`config.mk`:
```
export PLATFORM = asap7
export DESIGN_NAME = uart_rx_framer
export DESIGN_NICKNAME = d
export VERILOG_FILES = /design/src/rtl/uart_rx_framer.sv
export SDC_FILE = /design/constraint.sdc
export NUM_CORES = 1
export LEC_CHECK = 0
export ABC_AREA = 1
export BUFFER_PORTS_ARGS = -buffer_cell BUFx2_ASAP7_75t_R
export CORE_MARGIN = 1
export CORE_UTILIZATION = 50
export CORNER = TC
export CTS_CLUSTER_DIAMETER = 50
export DETAILED_ROUTE_END_ITERATION = 12
export PLACE_DENSITY = 0.73
export SLEW_MARGIN = 10
export SYNTH_ARGS = -nofsm -noshare
export SYNTH_HDL_FRONTEND = slang
export SYNTH_SLANG_ARGS = --single-unit
```
`constraint.sdc`:
```
# times in ps, capacitances in fF
create_clock -name clk -period 481 [get_ports clk]
set_clock_uncertainty 15 [all_clocks]
set_input_delay 72.15 -clock clk [delete_from_list [all_inputs] [get_ports clk]]
set_output_delay 72.15 -clock clk [all_outputs]
set_load 5 [all_outputs]
```
`src/rtl/uart_rx_framer.sv`:
```
// 8N1 asynchronous serial receiver with a fixed clock divisor, mid-bit sampling and
// framing-error detection. Bytes are delivered LSB-first with a one-cycle strobe.
module uart_rx_framer #(
  parameter int unsigned DIVISOR = 16
) (
  input  logic       clk,
  input  logic       reset,
  input  logic       serial_rxd,
  output logic [7:0] uart_rxd,
  output logic       uart_rxd_strobe,
  output logic       framing_error
);

  localparam int unsigned HALF = DIVISOR / 2;
  localparam int unsigned CW   = $clog2(DIVISOR);
  localparam logic [CW-1:0] HALF_LOAD = CW'(HALF - 1);
  localparam logic [CW-1:0] DIV_LOAD  = CW'(DIVISOR - 1);

  typedef enum logic [2:0] {
    StBreak,
    StIdle,
    StStart,
    StData,
    StStop
  } state_t;

  state_t          r_state;
  logic            r_sync1;
  logic            r_sync2;
  logic [CW-1:0]   r_cnt;
  logic [2:0]      r_bit_cnt;
  logic [7:0]      r_shift;

  logic            w_rx;
  logic            w_tick;

  assign w_rx   = r_sync2;
  assign w_tick = (r_cnt == '0);

  always_ff @(posedge clk or posedge reset) begin
    if (reset) begin
      r_sync1         <= 1'b1;
      r_sync2         <= 1'b1;
      r_state         <= StBreak;
      r_cnt           <= '0;
      r_bit_cnt       <= '0;
      r_shift         <= '0;
      uart_rxd        <= '0;
      uart_rxd_strobe <= 1'b0;
      framing_error   <= 1'b0;
    end else begin
      r_sync1         <= serial_rxd;
      r_sync2         <= r_sync1;
      uart_rxd_strobe <= 1'b0;
      framing_error   <= 1'b0;
      unique case (r_state)
        // Need three consecutive high samples so the preset-high synchronizer
        // contents cannot release a line that is actually still held low.
        StBreak: begin
          if (w_rx) begin
            if (r_cnt == CW'(2)) begin
              r_state <= StIdle;
              r_cnt   <= '0;
            end else begin
              r_cnt <= r_cnt + CW'(1);
            end
          end else begin
            r_cnt <= '0;
          end
        end
        StIdle: begin
          if (!w_rx) begin
            r_state <= StStart;
            r_cnt   <= HALF_LOAD;
          end
        end
        StStart: begin
          if (w_tick) begin
            if (w_rx) begin
              r_state <= StIdle;
            end else begin
              r_state   <= StData;
              r_cnt     <= DIV_LOAD;
              r_bit_cnt <= '0;
            end
          end else begin
            r_cnt <= r_cnt - CW'(1);
          end
        end
        StData: begin
          if (w_tick) begin
            r_shift <= {w_rx, r_shift[7:1]};
            r_cnt   <= DIV_LOAD;
            if (r_bit_cnt == 3'd7) begin
              r_state <= StStop;
            end else begin
              r_bit_cnt <= r_bit_cnt + 3'd1;
            end
          end else begin
            r_cnt <= r_cnt - CW'(1);
          end
        end
        StStop: begin
          if (w_tick) begin
            if (w_rx) begin
              uart_rxd        <= r_shift;
              uart_rxd_strobe <= 1'b1;
              r_state         <= StIdle;
            end else begin
              framing_error <= 1'b1;
              r_state       <= StBreak;
              r_cnt         <= '0;
            end
          end else begin
            r_cnt <= r_cnt - CW'(1);
          end
        end
        default: r_state <= StBreak;
      endcase
    end
  end

endmodule

```
# Yosys cells after proc, flatten, opt, wreduce, memory -nomap -nowiden
# Index checks and enable logic that the tools add are counted.
# totals
register_bits	30
in_bits	3
output_inout_bits	10
wordCells	68
# op_classes
n_addsub	3
eq_ne	17
n_mux	30
n_reduce_logical	9
# op_table
operator	n
two-way mux 3 bit	11
two-way mux 4 bit	8
one-hot mux 4 bit (5 select lines)	1
inequality test 2 bit (second input constant)	9
one-hot mux 3 bit (5 select lines)	1
two-way mux 1 bit	7
AND reduction 7 bit	1
equality test 3 x 2 -> 1 bit (second input constant)	2
equality test 3 bit (second input constant)	2
inequality test 3 bit (second input constant)	2
one-hot mux 3 bit (2 select lines)	1
AND reduction 5 bit	1
nonzero test 5 bit	1
adder 4 x 1 -> 4 bit (second input constant)	1
equality test 4 x 2 -> 1 bit (second input constant)	1
zero test 4 bit	1
AND reduction 4 bit	1
subtractor 4 x 1 -> 4 bit (second input constant)	1
adder 3 x 1 -> 3 bit (second input constant)	1
equality test 3 x 1 -> 1 bit (second input constant)	1
zero test 3 bit	1
AND reduction 3 bit	1
two-way mux 2 bit	1
AND reduction 2 bit	1
nonzero test 2 bit	1

# Logic depth before layout (Yosys ltp)
# Gate-level depths: netlist (run 1).
# logic_depth
word_depth	4
mapped_depth	8
depth_no_buf	7

# Least setup slack after synthesis (run 1)
# OpenSTA, ideal clock, no wires.
# synth_path
path_type	register to register
startpoint	reg r_state[2]
endpoint	reg r_bit_cnt[0]
setup_ps	28.1
t_arrival_ps	219.1
required_time_ps	437.9
setup_slack_ps	218.8
path_stages_with_launch	9
n_path_buf	1
synth_period_minus_slack_ps	262.2
path_cell_list	DFFASRHQNx1 -> BUFx8 -> INVx5 -> NOR2x1 -> NAND2x1 -> NOR2x1 -> OAI21x1 -> NAND2x1 -> OAI21x1
# synth_via
elab_chain_cells	3
elab_cells_between_ends	9
cone_classes	eq/ne (6); mux (1); reduce/logical (2)
# synth_rtl
item	line	rtl
start: declaration	27	state_t r_state;
start signal: assignment	44	r_state <= StBreak;
start signal: assignment	62	r_state <= StIdle;
start signal: assignment	73	r_state <= StStart;
equality test 3 x 2 -> 1 bit	56	unique case (r_state)
inequality test 2 bit (no source line) / nonzero test 2 bit (equally long branches)	-	
AND reduction 5 bit (no source line)	-	
end signal: assignment	97	r_bit_cnt <= r_bit_cnt + 3'd1;
end: declaration	31	logic [2:0] r_bit_cnt;
# Parallel ways exist; a longest one is shown, timed or not.
# A chain may end at the register's enable or synchronous reset.

# Worst setup path in the final report (run 1)
# layout_path
startpoint	reg r_state[0]
endpoint	reg uart_rxd[5]
# layout_via
elab_chain_cells	2
# layout_rtl
item	line	rtl
equality test 3 bit	56	
AND reduction 3 bit (no source line)	-	
end signal: assignment	106	uart_rxd <= r_shift;
end: declaration	9	output logic [7:0] uart_rxd,
# No other way between the ends.

==> results.yml, run 1 <==
finish:
  diodes: 0
  syn_to_final_growth_pct: 12.7
  layout_common_cells: "NOR2x1, INVx1, DFFASRHQNx1, TIEHIx1, BUFx2"
  nFillCells: 281
  fin_nets: 243
  drive_gt1_frac: 0.166
  finish.utilization: 0.590
  final_common_cell: "NOR2x1"
power_and_ir_drop:
  p_leak_nw: 20.5
  p_per_area_nw_per_um2: 8730
  p_int_w: 0.000146
  peakVddDrop_mv: 1.50
  pwr-share-clk: 0.174
  p_sw_frac: 0.448
  switching_power_w: 0.000118
  comb_power_share: 0.440
  pwr-share-seq: 0.385
yosys:
  synth_adder_area_share: 0
  ys_seq_area_frac: 0.424
  avgSynthCellArea_um2: 0.136
  synth_simple_gate_area_frac: 0.288
  synthXorXnorAreaFrac: 0.0179
  ys_warn_count: 1
  yosysUniqueCellTypes: 26
  netlist_instances: 197
  synth_compound_area_frac: 0.164
  synth_area_um2: 26.8
  synth_comb_area_leader: "simple AND/OR/NAND/NOR gates"
  synth_seq_cells: 30
clock_network:
  cts_tree: "done"
  clk_path_buf_depth: 2
  cts_made_buffers: 5
  cts_sinks: 30
  clock_latency_ps: 51
  cts_root_buf: "BUFx2"
  clk_pin_slew_ps: 31
  cts_setup_buffers: 0
  htreeDepth: 2
  cts_resized: 0
die:
  initial_core_util: 0.524
  chipWidth_um: 9.32
  die_area_um2: 86.9
  io_pins: 13
  die_h_um: 9.32
  rows: 26
  design.core.area_um2: 51.2
critical_path:
  worstPathMaxFanout: 17
  critPathKind: "reg2reg"
  start_kind: "flop"
  cp_data_arrival_time_ps: 340
  r2r_end: "uart_rxd[5]"
  regToRegStartpoint: "r_state[0]"
  critPathRequiredTime_ps: 499
  cp-startpoint: "r_state[0]"
  regToRegSetupSlack_ps: 159
  rr_worst_depth: 5
  end_kind: "flop"
route:
  via_per_inst: 5.42
  num_vias: 1589
  routedWlPerCell_um: 1.26
  route.m4.wl_um: 23
  ant_nets: 0
  wl_um: 370
  drt-pass1-iter-count: 2
  wl_m3_um: 190
  m2_length_um: 148
  drcViolationCount: 0
  drt_iter0_markers: 47
global_routing:
  grt_pass1_vias: 1495
  grt_util_all_layers: 0.0578
  grt_max_degree: 31
  gr-total-overflow: 0
  grt_first_pass_wirelength_um: 641
timing:
  whs_ps: 19.9
  rsz0062_at_grt: "false"
  fin_tns_setup_ps: 0
  slew_headroom: 0.509
  worstMarginPinSlew_ps: 157
  period_needed_ps: 322
  drv_slew: 0
  max_freq_mhz: 3110
  finalHoldViolCount: 0
  setup_viol: 0
  period_share: 0.669
place:
  place_hpwl_um: 277
  gp_congestion: 0.513
  port_buffers: 12
hold_path:
  hold_end: "r_sync1"
  worstHoldPathType: "in2reg"
  hp-start: "serial_rxd"
  hold_depth: 2
outcome:
  outcome: "complete, no violations"
job:
  max_cap_violations: 0
[Yosys cell counts (all sizes together)]
cell | count | share of area
NOR2 | 43 | 0.15
INV | 37 | 0.064
DFFASRHQN | 30 | 0.42
NAND2 | 22 | 0.083
AO21 | 17 | 0.056
OAI21 | 14 | 0.061
AOI21 | 8 | 0.035
BUF | 7 | 0.041
NAND3 | 5 | 0.030
AND3 | 3 | 0.0098
NOR3 | 2 | 0.012
OA21 | 2 | 0.0076
XOR2 | 2 | 0.012
AND2 | 1 | 0.0033
AO32 | 1 | 0.0044
OR3 | 1 | 0.0033
TIEHI | 1 | 0.0016
XNOR2 | 1 | 0.0060
[power groups by stage]
stage / clock network, W / logic (W) / registers, W
floorplan: 0 / 0.000112 / 0.000100
global placement: 0 / 0.000115 / 0.000103
detailed placement: 0 / 0.000116 / 0.000104
CTS: 0.0000465 / 0.000116 / 0.000102
global route: 0.0000485 / 0.000122 / 0.000103
finish: 0.0000460 / 0.000116 / 0.000102
[registers in the layout, indices dropped and copies added (netlist names)]
register         cells
r_state              3
uart_rxd             8
r_sync1              1
framing_error        1
r_shift              8
r_bit_cnt            3
uart_rxd_strobe      1
r_cnt                4
r_sync2              1
[area by class of cell]
type,instances,area [um2],area share
sequential,30,11.4,0.376
clock buffer,6,0.539,0.0179
clock inverter,2,0.146,0.00483
inverter,37,1.71,0.0565
tie,30,1.31,0.0434
timing repair buffer,14,1.04,0.0343
tap,52,1.52,0.0502
multi-input combinational,122,12.6,0.417
[how the worst max path moves through the flow]
stage                               to  slack, ps  cells after the start
after CTS                  uart_rxd[0]        161                      4
after global routing       uart_rxd[2]        147                      5
final                      uart_rxd[5]        159                      5
after floorplan           r_bit_cnt[0]        219                      8
after global placement     uart_rxd[0]        167                      4
after detailed placement   uart_rxd[0]        165                      4
[routing by layer]
layer / track usage / part of all wire / vias up
M1: - / - / 656
M2: 0.128 / 0.40 / 864
M3: 0.115 / 0.51 / 56
M4: 0.0202 / 0.062 / 13
M5: 0.0191 / 0.022 / 0
M6: 0 / 0 / 0
M7: 0 / 0 / -
[worst max-delay path: stages, from the launching register on]
cell and delay [ps]:
DFFASRHQNx1 100, NAND2x2 43, NOR2x2 22, AND3x1 76, NOR2x1 25, AO21x1 21
[through the flow]
| stage | setup slack [ps] | instance area [um2] | total power (W) | instances |
|---|---|---|---|---|
| floorplan | 219 | 28.1 | 0.000212 | 226 |
| global placement | 167 | 29.5 | 0.000219 | 284 |
| detailed placement | 165 | 29.5 | 0.000219 | 284 |
| CTS | 161 | 30.1 | 0.000265 | 292 |
| global route | 147 | 30.2 | 0.000274 | 293 |
| finish | 159 | 30.2 | 0.000264 | 293 |
[timing repair]
action                                 in CTS  in global routing
hold buffers                                0                  1
endpoints found under the hold margin       0                  1
setup endpoints to repair                   0                  0
[cell families (layout without fill, tap and decap cells)]
kind of cell | count (synthesis) | count (layout)
AO/OA/AOI/OAI | 42 | 42
XOR/XNOR | 3 | 3
buffers and inverters | 44 | 59
flip-flops | 30 | 30
other | 1 | 30
AND/OR/NAND/NOR | 77 | 77
Power figures use the tool's default switching activity.
==> inputs of run 2 (changes only) <==
==> constraint.sdc (replaced) <==
# times in ps, capacitances in fF
create_clock -name clk -period 320 [get_ports clk]
set_clock_uncertainty 15 [all_clocks]
set_input_delay 48 -clock clk [delete_from_list [all_inputs] [get_ports clk]]
set_output_delay 48 -clock clk [all_outputs]
set_load 5 [all_outputs]
==> results.yml, run 2 (synthesis gave the netlist of run 1 again) <==
critical_path:
  slowest_stage: "DFFASRHQNx1"
  path_cells: "NAND3x1 -> NOR2x1 -> OAI21x1 -> NAND2x1 -> OAI21x1"
  cp_num_buf_inv: 0
  end_kind: "flop"
  critPathKind: "reg2reg"
  worstPathMaxFanout: 6
  cp_top_family: "simple AND/OR/NAND/NOR gates"
  slowest_delay_ps: 99
  cp_data_arrival_time_ps: 313
  start_kind: "flop"
  cpMostUsedCell: "OAI21x1"
  critPathRequiredTime_ps: 336
die:
  die_h_um: 9.32
  design.core.area_um2: 51.2
  initial_core_util: 0.524
  rows: 26
  io_pins: 13
  chipWidth_um: 9.32
  die_area_um2: 86.9
finish:
  largestRegisters: "r_shift x8, uart_rxd x8, r_cnt x4"
  layout_common_cells: "NOR2x1, INVx1, DFFASRHQNx1, TIEHIx1, BUFx2"
  syn_to_final_growth_pct: 14.5
  drive_gt1_frac: 0.183
  finish.utilization: 0.600
  fin_nets: 248
  diodes: 0
  final_common_cell: "NOR2x1"
power_and_ir_drop:
  p_leak_nw: 21.6
  peakVddDrop_mv: 2.77
  power.total_w: 0.000397
  p_per_area_nw_per_um2: 12900
clock_network:
  htreeDepth: 2
  cts_made_buffers: 5
  cts_sinks: 30
  clock_latency_ps: 50
  clk_path_buf_depth: 2
  cts_root_buf: "BUFx2"
  cts_tree: "done"
  clk_pin_slew_ps: 30
  cts_resized: 0
timing:
  period_needed_ps: 297
  fin_tns_setup_ps: 0
  slew_headroom: 0.696
  period_share: 0.927
  rsz0062_at_grt: "false"
  setup_viol: 0
  finalHoldViolCount: 0
  worstMarginPinSlew_ps: 97.2
  max_freq_mhz: 3370
  drv_slew: 0
place:
  place_hpwl_um: 288
  gp_congestion: 0.509
  port_buffers: 12
global_routing:
  gr-total-overflow: 0
  grt_pass1_vias: 1525
  grt_util_all_layers: 0.0599
  grt_first_pass_wirelength_um: 666
  grt_max_degree: 31
route:
  wl_um: 381
  drcViolationCount: 0
  routedWlPerCell_um: 1.28
  ant_nets: 0
  num_vias: 1609
  drt-pass1-iter-count: 4
  m2_length_um: 155
  via_per_inst: 5.40
  route.m4.wl_um: 22
  wl_m3_um: 195
  drt_iter0_markers: 13
hold_path:
  worstHoldPathType: "in2async"
job:
  max_cap_violations: 0
outcome:
  outcome: "complete, no violations"
[run 2: cell types whose count changed in the layout (fill, tap and decap cells not counted)]
cell	delta
BUFx6f	+1
BUFx3	+3
BUFx2	+1
[run 2: metal layers]
metal | GRT usage | up-vias | share of wire
M1 | - | 666 | -
M2 | 0.128 | 879 | 0.41
M3 | 0.124 | 53 | 0.51
M4 | 0.0234 | 11 | 0.058
M5 | 0.0162 | 0 | 0.018
M6 | 0 | 0 | 0
M7 | 0 | - | 0
[run 2: final timing paths]
| path | start | end | slack [ps] | cells past startpoint |
|---|---|---|---|---|
| max reg2reg | r_state[2] | r_bit_cnt[1] | 23 | 5 |
| max in group asynchronous | reset | r_sync2 | 227 | 3 |
| min reg2reg | r_sync1 | r_sync2 | 31 | 1 |
| min in group clk | serial_rxd | r_sync1 | 13 | 3 |
| max | r_state[2] | r_bit_cnt[1] | 23 | 5 |
| min | reset | r_shift[4] | 10 | 3 |
[run 2: stage by stage]
stage	area, um2	instances	hold WS (ps)	setup WS [ps]
6_report	30.7	298	9.64	23.4
5_1_grt	30.7	298	7.20	13.1
4_1_cts	30.7	298	10.1	23.0
3_5_place_dp	29.9	288	32.1	24.1
3_3_place_gp	29.9	288	31.7	28.4
2_1_floorplan	28.1	226	22.6	57.8
[run 2: layout make-up]
cell class	count	area (um2)
tie cells	30	1.31
flip-flops and latches	30	11.4
well taps	52	1.52
fillers	297	20.5
repair buffers	19	1.52
inverters	37	1.71
multi-input cells	122	12.6
clock inverters	2	0.146
clock buffers	6	0.539
[run 2: power by group]
group          leakage, nW  switching, W  internal, W
registers             4.72     0.0000320     0.000120
logic                 16.1      0.000106    0.0000708
clock network        0.733     0.0000393    0.0000288
total                 21.6      0.000177     0.000220
[run 2: repair_timing]
| item | CTS | global route |
|---|---|---|
| endpoints found under the setup margin | 0 | 0 |
| hold endpoints to repair | 1 | 0 |
| setup buffers | 0 | 0 |
| hold buffers | 2 | 0 |
[run 2: worst register-to-register path: stages (launching register included)]
cell and delay (ps):
DFFASRHQNx1 99, NAND3x1 51, NOR2x1 35, OAI21x1 47
NAND2x1 21, OAI21x1 11
